### config.mk
export PLATFORM = ihp-sg13g2
export DESIGN_NAME = coso_match_ctrl_mc_flat
export DESIGN_NICKNAME = d
export VERILOG_FILES = /design/src/rtl/coso_match_ctrl_mc_pkg.sv /design/src/rtl/coso_match_ctrl_mc_if.sv /design/src/rtl/coso_match_ctrl_mc_chan.sv /design/src/rtl/coso_match_ctrl_mc.sv /design/src/flat_wrapper.sv
export SDC_FILE = /design/constraint.sdc
export NUM_CORES = 1
export LEC_CHECK = 0
export BUFFER_PORTS_ARGS = -buffer_cell sg13g2_buf_2
export CORE_UTILIZATION = 50
export DETAILED_ROUTE_END_ITERATION = 8
export GPL_TIMING_DRIVEN = 0
export PLACE_DENSITY = 0.77
export SLEW_MARGIN = 40
export SYNTH_ARGS = -nofsm -noshare
export SYNTH_HDL_FRONTEND = slang
export SYNTH_SLANG_ARGS = --single-unit
### constraint.sdc
create_clock -name clk -period 5.5 [get_ports clk]
set_clock_uncertainty 0.2 [all_clocks]
set_input_delay 0.55 -clock clk [delete_from_list [all_inputs] [get_ports clk]]
set_output_delay 0.55 -clock clk [all_outputs]
set_load 0.05 [all_outputs]
### src/rtl/coso_match_ctrl_mc_pkg.sv
// Shared types and helpers for the multi-channel COSO matching controller.
// Holds the channel state encoding, default window/config sizes and the threshold test.
package coso_match_pkg;

    typedef enum logic [1:0] {
        SEARCH = 2'd0,
        LOCKED = 2'd1,
        FAIL   = 2'd2
    } chan_state_e;

    localparam int NB_SAMPLES_LOG_DFLT = 7;
    localparam int RO_LENGTH_DFLT      = 3;
    localparam int WINDOW_SIZE         = 1 << NB_SAMPLES_LOG_DFLT;
    localparam int CFG_WIDTH           = 4 * RO_LENGTH_DFLT;

    // Inclusive low, exclusive high; an empty or inverted range accepts nothing.
    function automatic logic in_range(input logic [31:0] val,
                                      input logic [31:0] lo,
                                      input logic [31:0] hi);
        return (lo < hi) && (val >= lo) && (val < hi);
    endfunction

endpackage

### src/rtl/coso_match_ctrl_mc_if.sv
// Coherent-sampler request/count/acknowledge bundle for all channels.
// The sampler side drives requests and counts; the controller returns acknowledges.
interface coso_match_ctrl_mc_if #(
    parameter int NCH         = 2,
    parameter int CSCntLength = 16
);
    logic [NCH-1:0]             CSReq;
    logic [NCH*CSCntLength-1:0] CSCnt;
    logic [NCH-1:0]             CSAck;

    modport master (output CSReq, output CSCnt, input CSAck);
    modport slave  (input CSReq, input CSCnt, output CSAck);
endinterface

### src/rtl/coso_match_ctrl_mc_chan.sv
// One channel of the matching controller: windowed good-sample counting,
// configuration scan while searching, and miss tracking once locked.
module coso_match_chan
    import coso_match_pkg::*;
#(
    parameter int CSCntLength  = 16,
    parameter int NBCheckbits  = 10,
    parameter int ROLength     = 3,
    parameter int NBSamplesLog = 7,
    parameter int SAMPLES_MIN  = 64,
    parameter int SAMPLES_LOST = 32,
    parameter int MAX_MISSES   = 2
) (
    input  logic                     clk,
    input  logic                     rst,
    input  logic [NBCheckbits-1:0]   thresh_l_i,
    input  logic [NBCheckbits-1:0]   thresh_h_i,
    input  logic [4*ROLength-1:0]    cfg_seed_i,
    input  logic                     restart_i,
    input  logic                     cs_req_i,
    input  logic [CSCntLength-1:0]   cs_cnt_i,
    output logic                     cs_ack_o,
    output logic [4*ROLength-1:0]    ro_sel_o,
    output logic                     matched_o,
    output logic                     no_found_o
);
    localparam int CW  = 4 * ROLength;
    localparam int SCW = NBSamplesLog + 1;
    localparam int TW  = CW + 1;
    localparam int MW  = $clog2(MAX_MISSES + 1);

    localparam logic [SCW-1:0] WIN_END    = SCW'(1 << NBSamplesLog);
    localparam logic [SCW-1:0] MIN_GOOD   = SCW'(SAMPLES_MIN);
    localparam logic [SCW-1:0] LOST_GOOD  = SCW'(SAMPLES_LOST);
    localparam logic [TW-1:0]  ALL_TRIED  = TW'(1 << CW);
    localparam logic [MW-1:0]  MISS_LIMIT = MW'(MAX_MISSES);

    chan_state_e     state_q, state_d;
    logic [CW-1:0]   ro_sel_q, ro_sel_d;
    logic [SCW-1:0]  sample_cnt_q, sample_cnt_d;
    logic [SCW-1:0]  good_cnt_q, good_cnt_d;
    logic [TW-1:0]   tried_q, tried_d;
    logic [MW-1:0]   misses_q, misses_d;
    logic            ack_q, ack_d;
    logic            matched_q, matched_d;
    logic            no_found_q, no_found_d;

    logic            accept;
    logic            sample_good;
    logic [SCW-1:0]  sample_nxt;
    logic [SCW-1:0]  good_nxt;

    // A request seen while its acknowledge is still up belongs to the previous sample.
    assign accept      = cs_req_i & ~ack_q;
    assign sample_good = in_range(32'(cs_cnt_i[CSCntLength-1 -: NBCheckbits]),
                                  32'(thresh_l_i), 32'(thresh_h_i));
    assign sample_nxt  = sample_cnt_q + SCW'(1);
    assign good_nxt    = good_cnt_q + SCW'(sample_good);

    always_comb begin
        state_d      = state_q;
        ro_sel_d     = ro_sel_q;
        sample_cnt_d = sample_cnt_q;
        good_cnt_d   = good_cnt_q;
        tried_d      = tried_q;
        misses_d     = misses_q;
        ack_d        = 1'b0;
        matched_d    = matched_q;
        no_found_d   = no_found_q;

        if (restart_i) begin
            state_d      = SEARCH;
            ro_sel_d     = cfg_seed_i;
            sample_cnt_d = '0;
            good_cnt_d   = '0;
            tried_d      = '0;
            misses_d     = '0;
            matched_d    = 1'b0;
            no_found_d   = 1'b0;
        end else if (accept) begin
            ack_d = 1'b1;
            if (state_q != FAIL) begin
                sample_cnt_d = sample_nxt;
                good_cnt_d   = good_nxt;
                if (sample_nxt == WIN_END) begin
                    sample_cnt_d = '0;
                    good_cnt_d   = '0;
                    case (state_q)
                        SEARCH: begin
                            if (good_nxt >= MIN_GOOD) begin
                                state_d   = LOCKED;
                                matched_d = 1'b1;
                                misses_d  = '0;
                            end else begin
                                tried_d = tried_q + TW'(1);
                                // Last configuration exhausted: freeze selection on it.
                                if (tried_d == ALL_TRIED) begin
                                    state_d    = FAIL;
                                    no_found_d = 1'b1;
                                end else begin
                                    ro_sel_d = ro_sel_q + CW'(1);
                                end
                            end
                        end
                        LOCKED: begin
                            if (good_nxt >= MIN_GOOD) begin
                                misses_d = '0;
                            end else if (good_nxt < LOST_GOOD) begin
                                misses_d = misses_q + MW'(1);
                            end
                            if (misses_d == MISS_LIMIT) begin
                                state_d   = SEARCH;
                                matched_d = 1'b0;
                                ro_sel_d  = ro_sel_q + CW'(1);
                                tried_d   = TW'(1);
                                misses_d  = '0;
                            end
                        end
                        default: ;
                    endcase
                end
            end
        end
    end

    always_ff @(posedge clk or posedge rst) begin
        if (rst) begin
            state_q      <= SEARCH;
            ro_sel_q     <= '0;
            sample_cnt_q <= '0;
            good_cnt_q   <= '0;
            tried_q      <= '0;
            misses_q     <= '0;
            ack_q        <= 1'b0;
            matched_q    <= 1'b0;
            no_found_q   <= 1'b0;
        end else begin
            state_q      <= state_d;
            ro_sel_q     <= ro_sel_d;
            sample_cnt_q <= sample_cnt_d;
            good_cnt_q   <= good_cnt_d;
            tried_q      <= tried_d;
            misses_q     <= misses_d;
            ack_q        <= ack_d;
            matched_q    <= matched_d;
            no_found_q   <= no_found_d;
        end
    end

    assign cs_ack_o   = ack_q;
    assign ro_sel_o   = ro_sel_q;
    assign matched_o  = matched_q;
    assign no_found_o = no_found_q;

endmodule

### src/rtl/coso_match_ctrl_mc.sv
// Multi-channel COSO matching controller: one independent channel FSM per
// coherent sampler plus registered aggregate lock/failure flags.
module coso_match_ctrl_mc
    import coso_match_pkg::*;
#(
    parameter int NCH          = 2,
    parameter int CSCntLength  = 16,
    parameter int NBCheckbits  = 10,
    parameter int ROLength     = RO_LENGTH_DFLT,
    parameter int NBSamplesLog = NB_SAMPLES_LOG_DFLT,
    parameter int SAMPLES_MIN  = 64,
    parameter int SAMPLES_LOST = 32,
    parameter int MAX_MISSES   = 2
) (
    input  logic                      clk,
    input  logic                      rst,
    input  logic [NBCheckbits-1:0]    threshL,
    input  logic [NBCheckbits-1:0]    threshH,
    input  logic [4*ROLength-1:0]     cfgSeed,
    input  logic                      restart,
    coso_match_ctrl_mc_if.slave       cs,
    output logic [NCH*2*ROLength-1:0] RO0Sel,
    output logic [NCH*2*ROLength-1:0] RO1Sel,
    output logic [NCH-1:0]            matched,
    output logic [NCH-1:0]            noFound,
    output logic                      allMatched,
    output logic                      anyNoFound
);
    logic [NCH-1:0] cs_ack;
    logic           all_matched_q;
    logic           any_no_found_q;

    generate
        for (genvar gi = 0; gi < NCH; gi++) begin : g_chan
            logic [4*ROLength-1:0] ro_sel;

            coso_match_chan #(
                .CSCntLength  (CSCntLength),
                .NBCheckbits  (NBCheckbits),
                .ROLength     (ROLength),
                .NBSamplesLog (NBSamplesLog),
                .SAMPLES_MIN  (SAMPLES_MIN),
                .SAMPLES_LOST (SAMPLES_LOST),
                .MAX_MISSES   (MAX_MISSES)
            ) u_chan (
                .clk        (clk),
                .rst        (rst),
                .thresh_l_i (threshL),
                .thresh_h_i (threshH),
                .cfg_seed_i (cfgSeed),
                .restart_i  (restart),
                .cs_req_i   (cs.CSReq[gi]),
                .cs_cnt_i   (cs.CSCnt[gi*CSCntLength +: CSCntLength]),
                .cs_ack_o   (cs_ack[gi]),
                .ro_sel_o   (ro_sel),
                .matched_o  (matched[gi]),
                .no_found_o (noFound[gi])
            );

            assign RO0Sel[gi*2*ROLength +: 2*ROLength] = ro_sel[2*ROLength-1:0];
            assign RO1Sel[gi*2*ROLength +: 2*ROLength] = ro_sel[4*ROLength-1:2*ROLength];
        end
    endgenerate

    assign cs.CSAck = cs_ack;

    always_ff @(posedge clk or posedge rst) begin
        if (rst) begin
            all_matched_q  <= 1'b0;
            any_no_found_q <= 1'b0;
        end else begin
            all_matched_q  <= &matched;
            any_no_found_q <= |noFound;
        end
    end

    assign allMatched = all_matched_q;
    assign anyNoFound = any_no_found_q;

endmodule

### src/flat_wrapper.sv
// flat-port wrapper written by rule: the top's interface ports become plain ports
module coso_match_ctrl_mc_flat import coso_match_pkg::*;
#(
    parameter int NCH          = 2,
    parameter int CSCntLength  = 16,
    parameter int NBCheckbits  = 10,
    parameter int ROLength     = RO_LENGTH_DFLT,
    parameter int NBSamplesLog = NB_SAMPLES_LOG_DFLT,
    parameter int SAMPLES_MIN  = 64,
    parameter int SAMPLES_LOST = 32,
    parameter int MAX_MISSES   = 2
)
  (clk, rst, threshL, threshH, cfgSeed, restart, RO0Sel, RO1Sel, matched, noFound, allMatched, anyNoFound, cs_CSReq, cs_CSCnt, cs_CSAck);
  coso_match_ctrl_mc_if #(.NCH(NCH), .CSCntLength(CSCntLength)) cs_i ();
  input  logic clk;
  input  logic rst;
  input  logic [NBCheckbits-1:0] threshL;
  input  logic [NBCheckbits-1:0] threshH;
  input  logic [4*ROLength-1:0] cfgSeed;
  input  logic restart;
  output logic [NCH*2*ROLength-1:0] RO0Sel;
  output logic [NCH*2*ROLength-1:0] RO1Sel;
  output logic [NCH-1:0] matched;
  output logic [NCH-1:0] noFound;
  output logic allMatched;
  output logic anyNoFound;
  input wire logic [$bits(cs_i.CSReq)-1:0] cs_CSReq;
  input wire logic [$bits(cs_i.CSCnt)-1:0] cs_CSCnt;
  output wire logic [$bits(cs_i.CSAck)-1:0] cs_CSAck;
  assign cs_i.CSReq = cs_CSReq;
  assign cs_i.CSCnt = cs_CSCnt;
  assign cs_CSAck = cs_i.CSAck;
  coso_match_ctrl_mc #(.NCH(NCH), .CSCntLength(CSCntLength), .NBCheckbits(NBCheckbits), .ROLength(ROLength), .NBSamplesLog(NBSamplesLog), .SAMPLES_MIN(SAMPLES_MIN), .SAMPLES_LOST(SAMPLES_LOST), .MAX_MISSES(MAX_MISSES)) u_core (.clk(clk), .rst(rst), .threshL(threshL), .threshH(threshH), .cfgSeed(cfgSeed), .restart(restart), .cs(cs_i), .RO0Sel(RO0Sel), .RO1Sel(RO1Sel), .matched(matched), .noFound(noFound), .allMatched(allMatched), .anyNoFound(anyNoFound));
endmodule
==> reports/results.tsv, run 1 <==
stage	metric	value	unit
outcome	status	finished, violations left	
outcome	failing checks	max-fanout violations	
sta	Setup violations, final	0	
clocking	CTS Hold Bufs	0	
floorplan	Die X	196	um
floorplan	tap cells	0	
synth	yosys warns	1	
hold_path	HP Class	flop to flop	
power	Pleak	747	nW
synth	Syn Area/Cell	13.6	sq um
sta	unrepaired setup endpoints after global routing	false	
synth	Yosys top cell by area	dfrbpq_1	
sta	max-fanout violation count	1	
clocking	clk sinks	98	
floorplan	row cnt	42	
detailed_routing	drt wl/cell	24.7	um
detailed_routing	DRT iter0 DRCs	432	
hold_path	hold path depth	2	
floorplan	DIE AREA	38400	sq um
critical_path	Critical Path End Type	flop	
layout	register area	4800	sq um
floorplan	starting density of the core	50.9	%
sta	final hold vios	0	
layout	multi-input logic area	6980	sq um
synth	top cell type's share of synthesized area	37.1	%
hold_path	hold_sp	u_core.g_chan[1].u_chan.sample_cnt_q[7]$_DFFE_PP0P_	
grt	initial antenna violation count	0	
critical_path	CP Max Fanout	8	
critical_path	Worst EP arrival	2780	ps
clocking	CTS tree	built	
detailed_routing	Metal4 wire length	1160	um
clocking	CTS Root Cell	buf_8	
floorplan	Core Area	25500	sq um
synth	synthesized instance count	949	
critical_path	critical path type	input pin to flop	
critical_path	slowest stage delay, CP	230	ps
power	Power, Total	1.95	mW
power	worst vdd rail ir drop	3.47	mV
clocking	CTS buffer count	17	
synth	count of cell types in the netlist	37	
sta	Worst Max-Slew Pin Slew	368	ps
grt	first-pass GRT wire length	44100	um
placement	Post-DP HPWL	21700	um
detailed_routing	Metal3 WL	11900	um
hold_path	end of the worst hold path	u_core.g_chan[1].u_chan.sample_cnt_q[7]$_DFFE_PP0P_	
power	PwrDens	130	nW/um^2
placement	Area after DPL	14100	sq um
grt	total track usage	9.61	%
sta	FMAX	0.356	GHz
floorplan	die height	196	um
placement	# port buffers	83	
sta	setup_tns	0	ps
critical_path	Critical Path Start Type	input pin	
layout	fraction of layout cells with a size suffix above 1	13.1	%
clocking	CTS resizes	0	
clocking	setup bufs post-CTS	0	
synth	synthesized area	12900	sq um
grt	largest net degree at the start of global routing	17	
sta	Min Clock Period, post-route	2810	ps
clocking	H-tree depth	4	
critical_path	FF-to-FF End	u_core.g_chan[0].u_chan.ro_sel_o[4]$_DFFE_PP0P_	
sta	max_slew headroom	85.3	%
clocking	Reg clk slew, reported paths	30	ps
critical_path	FF-to-FF Start	u_core.g_chan[0].u_chan.good_cnt_q[2]$_DFFE_PP0P_	
critical_path	flop-to-flop setup slack	2900	ps
grt	GR Overflow Total	0	
layout	# nets final	1175	
clocking	clock tree buffer depth	2	
synth	largest cells by area after synthesis	dfrbpq_1, nor2_1, nand2_1, nand3_1, o21ai_1	
detailed_routing	vias per cell	6.40	
synth	post-synthesis sequential area ratio	37.1	%
sta	fin crit share	51.1	%
layout	area added between synthesis and finish	15.3	%
synth	syn nets	1018	
detailed_routing	WL final	27600	um
critical_path	Data required, critical path	5470	ps
critical_path	reg2reg path depth	14	
synth	#FFs+latches synth	98	
detailed_routing	Via Count	7157	
clocking	Clk Latency, worst-skew pair	300	ps
layout	ANT cells	0	
detailed_routing	drc violations	0	
detailed_routing	Routed Antenna Nets	0	
detailed_routing	wl on Metal2	14600	um
grt	vias in the first global route	7094	
job	maxcap violations	0	
layout	post-route cell area	14900	sq um
critical_path	crit-path cells	buf_4, buf_1, inv_1, o21ai_1, a221oi_1, nand4_1, a221oi_1, buf_4, buf_1, mux2_1, a221oi_1, buf_4, buf_8, buf_1, a21o_1, nand3b_1	
layout	final core occ	58.6	%
placement	GP Congestion	0.486	
layout	fillers	1349	
detailed_routing	drt first pass iters	5	
critical_path	Crit-path slowest cell	a221oi_1	
floorplan	I/O pins	101	
sta	max-slew violations	0	
-- metal layers --
layer | share of wire, % | up-vias | track usage, %
Metal3 | 43 | 246 | 15.0
Metal1 | - | 3666 | -
Metal5 | 0.029 | - | 0
Metal4 | 4.2 | 4 | 0
Metal2 | 53 | 3241 | 24.5
-- report_power, final --
group          internal [mW]  total (mW)  switching [mW]
clock                  0.443       0.666           0.222
sequential              1.00        1.03          0.0236
combinational         0.0931       0.251           0.158
-- layout by cell type (no fill, tap or decap), drive strengths merged, types with 9 or more instances in the layout --
master	instances
nor2	95
or2	14
dfrbpq	98
nand3b	12
buf	227
nand2b	41
nand2	92
nor2b	33
a22oi	22
a221oi	26
and2	24
and3	10
o21ai	55
mux2	12
xor2	9
nand4	25
nor4	11
nor3	54
a21oi	48
nand3	56
xnor2	20
inv	86
a21o	29
-- stage by stage --
| step | hold WS, ps | setup slack, ps | cells |
|---|---|---|---|
| floorplan | 48.7 | 2850 | 949 |
| global placement | 57.8 | 2070 | 1032 |
| detailed placement | 60.5 | 2390 | 1087 |
| CTS | 69.4 | 2710 | 1118 |
| global route | 81.3 | 2500 | 1118 |
| finish | 70.7 | 2690 | 1118 |
-- cell families after synthesis --
kind of cell | Yosys count | synth area share [%]
simple gates | 486 | 34.1
compound gates | 180 | 14.9
flops | 98 | 37.1
buf+inv | 144 | 9.03
mux | 12 | 1.68
xor+xnor | 29 | 3.25
-- registers in the layout, indices dropped and copies added (netlist names) --
signal and count:
u_core.g_chan.u_chan.tried_q 26, u_core.allMatched 1, u_core.g_chan.u_chan.misses_q 4, u_core.g_chan.u_chan.state_q 4, u_core.g_chan.u_chan.no_found_o 2, u_core.g_chan.u_chan.cs_ack_o 2, u_core.g_chan.u_chan.ro_sel_o 24, u_core.g_chan.u_chan.good_cnt_q 16
u_core.anyNoFound 1, u_core.g_chan.u_chan.matched_o 2, u_core.g_chan.u_chan.sample_cnt_q 16
-- worst max path at each step --
stage / to / slack (ps) / from / cells after the start
after floorplan: u_core.allMatched$_DFF_PP0_ / 2850 / rst / 1
after global placement: u_core.g_chan[1].u_chan.tried_q[10]$_DFFE_PP0P_ / 2070 / rst / 2
after detailed placement: u_core.g_chan[0].u_chan.ro_sel_o[4]$_DFFE_PP0P_ / 2390 / threshL[8] / 16
after CTS: u_core.g_chan[0].u_chan.ro_sel_o[4]$_DFFE_PP0P_ / 2710 / threshL[8] / 16
after global routing: u_core.g_chan[0].u_chan.tried_q[3]$_DFFE_PP0P_ / 2500 / threshH[8] / 15
final: u_core.g_chan[0].u_chan.ro_sel_o[4]$_DFFE_PP0P_ / 2690 / threshL[8] / 16
-- final cells by class --
cell class	instances	share of cell area, %
plain buffers	72	5.20
clock inverters	14	0.511
multi-input cells	707	46.8
flip-flops and latches	98	32.2
clock buffers	17	5.02
repair buffers	138	7.72
inverters	72	2.63
-- cell usage after synthesis, drive strengths merged --
master  instances
dfrbpq         98
nand2b         41
nor3           54
nand2          92
and3           10
nand4          25
a21o           29
nand3b         12
xor2            9
a21oi          48
o21ai          55
xnor2          20
buf            72
inv            72
and4            4
or3             7
a22oi          22
or2            14
nor4           11
or4             8
nand3          56
nor2b          33
mux2           12
a221oi         26
and2           24
nor2           95
-- critical path, delay by kind of cell --
family	cells	cell delay, ps
simple gates	2	240
mux	1	230
buf+inv	8	1030
compound gates	5	740
(Power assumes the default switching activity.)
==> run 2, diff against run 1 <==
Settings changed: PLACE_DENSITY 0.77 to 0.8.
Clock period 5.5 ns to 2.55 ns, I/O delays scaled along.
==> reports/results.tsv, run 2 (same netlist as run 1, synthesis figures left out) <==
stage	metric	value	unit	change
outcome	status	finished, violations left		unchanged
outcome	failing checks	max-fanout violations		unchanged
critical_path	CP Max Fanout	8		unchanged
sta	worst setup margin	124	ps	was 2690 ps
layout	area added between synthesis and finish	17.0	%	was 15.3%
grt	Metal4 Track Usage GR	0.452	%	was 0%
sta	final hold vios	0		unchanged
sta	Setup violations, final	0		unchanged
detailed_routing	vias per cell	6.42		was 6.40
detailed_routing	WL final	27900	um	was 27600 um
layout	# nets final	1188		was 1175
power	Power, Total	4.21	mW	was 1.95 mW
detailed_routing	drt first pass iters	5		unchanged
floorplan	starting density of the core	50.9	%	unchanged
grt	total track usage	9.70	%	was 9.61%
critical_path	reg2reg path depth	13		was 14
grt	initial antenna violation count	0		unchanged
hold_path	HP Class	flop to flop		unchanged
layout	number of flip-flops under the largest register name	26		unchanged
layout	fraction of layout cells with a size suffix above 1	13.3	%	was 13.1%
clocking	CTS buffer count	17		unchanged
job	maxcap violations	0		unchanged
placement	Area after DPL	14100	sq um	unchanged
placement	# port buffers	83		unchanged
layout	commonest non-fill, non-tap cell in the layout	dfrbpq_1		was buf_1
grt	GR Overflow Total	0		unchanged
critical_path	Critical Path End Type	flop		unchanged
critical_path	Critical Path Start Type	input pin		unchanged
floorplan	I/O pins	101		unchanged
placement	Post-DP HPWL	21800	um	was 21700 um
power	PwrDens	278	nW/um^2	was 130 nW/um^2
detailed_routing	DRT iter0 DRCs	477		was 432
placement	GP Congestion	0.462		was 0.486
clocking	Reg clk slew, reported paths	30	ps	about the same
clocking	H-tree depth	4		unchanged
detailed_routing	Via Count	7261		was 7157
hold_path	hold path depth	2		unchanged
detailed_routing	Metal3 WL	11500	um	was 11900 um
grt	GRT Max-Usage Layer	Metal2		unchanged
clocking	Clk Latency, worst-skew pair	300	ps	about the same
layout	commonest non-fill, non-tap cells in the layout	dfrbpq_1, buf_1, buf_2		was buf_1, dfrbpq_1, nor2_1, buf_2, nand2_1
sta	FMAX	0.412	GHz	
placement	worst slack, placed	-248	ps	was 2390 ps
layout	final core occ	59.5	%	was 58.6%
clocking	clk sinks	98		unchanged
grt	grt Metal3 use	14.7	%	was 15.0%
sta	max_slew headroom	82.6	%	was 85.3%
sta	Min Clock Period, post-route	2430	ps	
sta	unrepaired setup endpoints after global routing	false		unchanged
sta	fin crit share	95.1	%	
detailed_routing	drc violations	0		unchanged
sta	max-slew violations	0		unchanged
critical_path	Data required, critical path	2530	ps	was 5470 ps
floorplan	Core Area	25500	sq um	unchanged
power	Pleak	733	nW	was 747 nW
detailed_routing	drt wl/cell	24.7	um	about the same
layout	post-route cell area	15100	sq um	was 14900 sq um
clocking	CTS Root Cell	buf_8		unchanged
sta	Hold WS	71.9	ps	was 70.7 ps
detailed_routing	wl on Metal2	14800	um	was 14600 um
floorplan	DIE AREA	38400	sq um	unchanged
clocking	clock tree buffer depth	2		unchanged
sta	max-fanout violation count	1		unchanged
detailed_routing	Metal4 wire length	1470	um	was 1160 um
sta	Worst Max-Slew Pin Slew	436	ps	was 368 ps
layout	Largest Register	u_core.g_chan.u_chan.tried_q		unchanged
clocking	CTS tree	built		unchanged
critical_path	critical path type	input pin to flop		unchanged
critical_path	Worst EP arrival	2410	ps	was 2780 ps
grt	largest net degree at the start of global routing	17		unchanged
floorplan	die height	196	um	unchanged
power	worst vdd rail ir drop	11.0	mV	was 3.47 mV
detailed_routing	Routed Antenna Nets	0		unchanged
layout	ANT cells	0		unchanged
grt	first-pass GRT wire length	44600	um	was 44100 um
floorplan	Die X	196	um	unchanged
floorplan	row cnt	42		unchanged
grt	Metal2 usage	24.8	%	was 24.5%
grt	vias in the first global route	7029		was 7094
floorplan	tap cells	0		unchanged
-- run 2: cell types whose count changed in the layout (fill, tap and decap cells not counted), sizes merged --
cell	before	now
dlygate4sd3	0	13
-- run 2: area by class of cell --
class | count | area (sq um)
Buffer | 71 | 769
Clock buffer | 17 | 749
Sequential cell | 98 | 4800
Clock inverter | 14 | 76.2
Timing Repair Buffer | 152 | 1380
Fill cell | 1365 | 10300
Inverter | 72 | 392
Multi-Input combinational cell | 707 | 6980
-- run 2: metrics by stage --
stage / setup TNS (ps) / std cells
finish: 0 / 1131
global route: 0 / 1131
CTS: 0 / 1131
detailed placement: -5830 / 1087
global placement: -54450 / 1032
floorplan: 0 / 949
-- run 2: report_power, final --
| group | switching [mW] | internal, mW | total, mW |
|---|---|---|---|
| Clock | 0.483 | 0.956 | 1.44 |
| Sequential | 0.0498 | 2.17 | 2.22 |
| Combinational | 0.346 | 0.212 | 0.558 |
| Total | 0.878 | 3.33 | 4.21 |
-- run 2: worst max-delay path, cell delays in order --
cell,delay (ps)
dlygate4sd3_1,360
buf_2,80
nand2b_1,120
nor4_2,310
a21oi_2,130
nor3_2,110
nand3_1,90
mux2_1,130
a221oi_1,180
buf_4,170
buf_8,90
buf_1,160
a21oi_1,100
a21o_1,120
-- run 2: path summary, 6_finish.rpt --
kind / startpoint / to / slack [ps]
worst max-delay path: cs_CSReq[0] / u_core.g_chan[0].u_chan.tried_q[9]$_DFFE_PP0P_ / 120
worst min-delay path: u_core.g_chan[1].u_chan.sample_cnt_q[7]$_DFFE_PP0P_ / u_core.g_chan[1].u_chan.sample_cnt_q[7]$_DFFE_PP0P_ / 70
min in group asynchronous: rst / u_core.g_chan[0].u_chan.misses_q[1]$_DFFE_PP0P_ / 230
worst max register to register: u_core.g_chan[0].u_chan.good_cnt_q[2]$_DFFE_PP0P_ / u_core.g_chan[0].u_chan.tried_q[9]$_DFFE_PP0P_ / 150
worst min register to register: u_core.g_chan[1].u_chan.sample_cnt_q[7]$_DFFE_PP0P_ / u_core.g_chan[1].u_chan.sample_cnt_q[7]$_DFFE_PP0P_ / 70
max in group asynchronous: rst / u_core.g_chan[0].u_chan.sample_cnt_q[7]$_DFFE_PP0P_ / 1370
-- run 2: repair_timing --
action | 4_1_cts | 5_1_grt
resized for setup | 1 | 3
setup buffers | 0 | 1
setup endpoints to repair | 6 | 31
gates cloned | 0 | 0
hold buffers | 13 | 0
hold endpoints to repair | 22 | 0
pin swaps | 0 | 0
-- run 2: metal layers --
| metal | share of wire (%) | vias up |
|---|---|---|
| Metal1 | - | 3687 |
| Metal4 | 5.3 | 15 |
| Metal2 | 53 | 3298 |
| Metal5 | 0.18 | - |
| Metal3 | 41 | 261 |
==> run 3, diff against run 2 <==
Settings changed: BUFFER_PORTS_ARGS -buffer_cell sg13g2_buf_2 to -buffer_cell sg13g2_buf_4, PLACE_DENSITY 0.8 to 0.77.
Clock period 2.55 ns to 3.15 ns, I/O delays scaled along.
==> reports/results.tsv, run 3 (same netlist as run 1, synthesis figures left out) <==
stage	metric	value	unit	change
grt	largest net degree at the start of global routing	17		unchanged
placement	Post-DP HPWL	22500	um	was 21800 um
layout	area added between synthesis and finish	19.1	%	was 17.0%
critical_path	Critical Path End Type	flop		unchanged
floorplan	row cnt	42		unchanged
job	maxcap violations	0		unchanged
power	Reg power frac	52.3	%	was 52.6%
detailed_routing	WL final	28500	um	was 27900 um
detailed_routing	drt wl/cell	25.5	um	was 24.7 um
clocking	CTS resizes	0		was 1
detailed_routing	Via Count	7218		was 7261
layout	commonest non-fill, non-tap cell in the layout	buf_1		was dfrbpq_1
layout	commonest non-fill, non-tap cells in the layout	buf_1, dfrbpq_1, nor2_1		was dfrbpq_1, buf_1, buf_2
critical_path	CP Max Fanout	8		unchanged
sta	setup_tns	0	ps	unchanged
layout	ANT cells	0		unchanged
detailed_routing	DRT iter0 DRCs	460		was 477
clocking	Clk Latency, worst-skew pair	300	ps	about the same
sta	max-slew violations	0		unchanged
sta	worst setup margin	556	ps	was 124 ps
power	Pleak	720	nW	was 733 nW
power	Sw Share	20.7	%	was 20.8%
layout	# nets final	1178		was 1188
critical_path	flop-to-flop setup slack	580	ps	was 150 ps
layout	fraction of layout cells with a size suffix above 1	13.0	%	was 13.3%
placement	worst slack, placed	251	ps	was -248 ps
detailed_routing	Metal4 wire length	1340	um	was 1470 um
clocking	setup bufs post-CTS	0		unchanged
floorplan	I/O pins	101		unchanged
detailed_routing	vias per cell	6.44		was 6.42
floorplan	Core Area	25500	sq um	unchanged
floorplan	Die X	196	um	unchanged
critical_path	FF-to-FF End	u_core.g_chan[0].u_chan.ro_sel_o[7]$_DFFE_PP0P_		was u_core.g_chan[0].u_chan.tried_q[9]$_DFFE_PP0P_
layout	fillers	1368		was 1365
critical_path	reg2reg path depth	14		was 13
sta	Min Clock Period, post-route	2590	ps	
placement	# port buffers	83		unchanged
outcome	failing checks	max-fanout violations		unchanged
detailed_routing	Routed Antenna Nets	0		unchanged
sta	max-fanout violation count	1		unchanged
floorplan	die height	196	um	unchanged
critical_path	Critical Path Start Type	input pin		unchanged
floorplan	starting density of the core	50.9	%	unchanged
grt	vias in the first global route	7101		was 7029
power	Clk network pwr share	33.8	%	was 34.2%
outcome	status	finished, violations left		unchanged
floorplan	DIE AREA	38400	sq um	unchanged
clocking	CTS buffer count	17		unchanged
clocking	CTS tree	built		unchanged
grt	total track usage	9.90	%	was 9.70%
critical_path	critical path type	input pin to flop		unchanged
critical_path	FF-to-FF Start	u_core.g_chan[0].u_chan.good_cnt_q[2]$_DFFE_PP0P_		unchanged
critical_path	Worst EP arrival	2560	ps	was 2410 ps
grt	GR Overflow Total	0		unchanged
layout	Largest Register	u_core.g_chan.u_chan.tried_q		unchanged
clocking	Reg clk slew, reported paths	30	ps	about the same
detailed_routing	wl on Metal2	15000	um	was 14800 um
detailed_routing	top sig layer	Metal5		unchanged
power	logic gate share of total power	13.9	%	was 13.2%
clocking	clk sinks	98		unchanged
sta	final hold vios	0		unchanged
critical_path	worst setup path start	threshL[8]		was cs_CSReq[0]
sta	Setup violations, final	0		unchanged
grt	first-pass GRT wire length	45000	um	was 44600 um
placement	GP Congestion	0.482		was 0.462
floorplan	tap cells	0		unchanged
clocking	CTS Root Cell	buf_8		unchanged
layout	number of flip-flops under the largest register name	26		unchanged
clocking	clock tree buffer depth	2		unchanged
sta	unrepaired setup endpoints after global routing	false		unchanged
detailed_routing	drt first pass iters	5		unchanged
hold_path	HP Class	input pin to flop		was flop to flop
critical_path	crit path to	u_core.g_chan[0].u_chan.ro_sel_o[7]$_DFFE_PP0P_		was u_core.g_chan[0].u_chan.tried_q[9]$_DFFE_PP0P_
detailed_routing	Metal3 WL	12200	um	was 11500 um
grt	initial antenna violation count	0		unchanged
clocking	CTS Hold Bufs	2		was 13
sta	FMAX	0.385	GHz	
critical_path	Data required, critical path	3120	ps	was 2530 ps
detailed_routing	drc violations	0		unchanged
sta	Worst Max-Slew Pin Slew	395	ps	was 436 ps
power	worst vdd rail ir drop	4.15	mV	was 11.0 mV
power	net switching power figure	710	uW	was 878 uW
power	PwrDens	223	nW/um^2	was 278 nW/um^2
clocking	H-tree depth	4		unchanged
sta	max_slew headroom	84.2	%	was 82.6%
power	internal power	2.72	mW	was 3.33 mW
sta	fin crit share	82.4	%	
## run 3: power by group through the flow
stage	clock, mW	combinational, mW	sequential, mW
2_1_floorplan	0	0.223	1.88
3_3_place_gp	0	0.448	1.82
3_5_place_dp	0	0.472	1.81
4_1_cts	1.17	0.476	1.80
5_1_grt	1.22	0.514	1.80
6_report	1.16	0.476	1.80
## run 3: final cells by class
type / instances / area, sq um / share of cell area, %
multi-input cells: 707 / 6980 / 45.3
flip-flops and latches: 98 / 4800 / 31.1
repair buffers: 141 / 1640 / 10.7
plain buffers: 72 / 777 / 5.04
clock buffers: 17 / 749 / 4.86
inverters: 72 / 392 / 2.54
clock inverters: 14 / 76.2 / 0.494
## run 3: worst min-delay path by stage
stage | startpoint | end | slack, ps | cells after the start
2_1_floorplan | u_core.g_chan[1].u_chan.sample_cnt_q[7]$_DFFE_PP0P_ | u_core.g_chan[1].u_chan.sample_cnt_q[7]$_DFFE_PP0P_ | 50 | 2
3_3_place_gp | u_core.g_chan[1].u_chan.sample_cnt_q[7]$_DFFE_PP0P_ | u_core.g_chan[1].u_chan.sample_cnt_q[7]$_DFFE_PP0P_ | 60 | 2
3_5_place_dp | u_core.g_chan[1].u_chan.sample_cnt_q[7]$_DFFE_PP0P_ | u_core.g_chan[1].u_chan.sample_cnt_q[7]$_DFFE_PP0P_ | 60 | 2
4_1_cts | cs_CSReq[0] | u_core.g_chan[0].u_chan.cs_ack_o$_DFF_PP0_ | 10 | 3
5_1_grt | cs_CSReq[0] | u_core.g_chan[0].u_chan.cs_ack_o$_DFF_PP0_ | 20 | 3
6_report | cs_CSReq[0] | u_core.g_chan[0].u_chan.cs_ack_o$_DFF_PP0_ | 20 | 3
## run 3: stage by stage
| stage | util [%] | cells | hold WS [ps] | total power, mW | instance area, sq um |
|---|---|---|---|---|---|
| detailed placement | 57.2 | 1088 | 59.5 | 2.28 | 14600 |
| finish | 60.6 | 1121 | 22.3 | 3.44 | 15400 |
| global placement | 55.6 | 1032 | 57.5 | 2.27 | 14200 |
| CTS | 60.6 | 1121 | 11.1 | 3.45 | 15400 |
| floorplan | - | 949 | 48.7 | 2.10 | 12900 |
| global route | 60.6 | 1121 | 23.4 | 3.54 | 15400 |
## run 3: metal layers
metal	GRT usage, %	up-vias
Metal5	0	-
Metal3	15.1	264
Metal2	25.4	3286
Metal1	-	3664
Metal4	0.290	4
## run 3: critical path, stage by stage
cell,delay [ps]
buf_4,60
buf_1,140
inv_1,60
o21ai_1,70
a221oi_1,250
nand4_1,160
a221oi_1,120
buf_4,140
buf_1,190
mux2_1,220
a221oi_1,140
buf_4,170
buf_8,90
buf_1,180
a21o_1,160
nand3_1,90
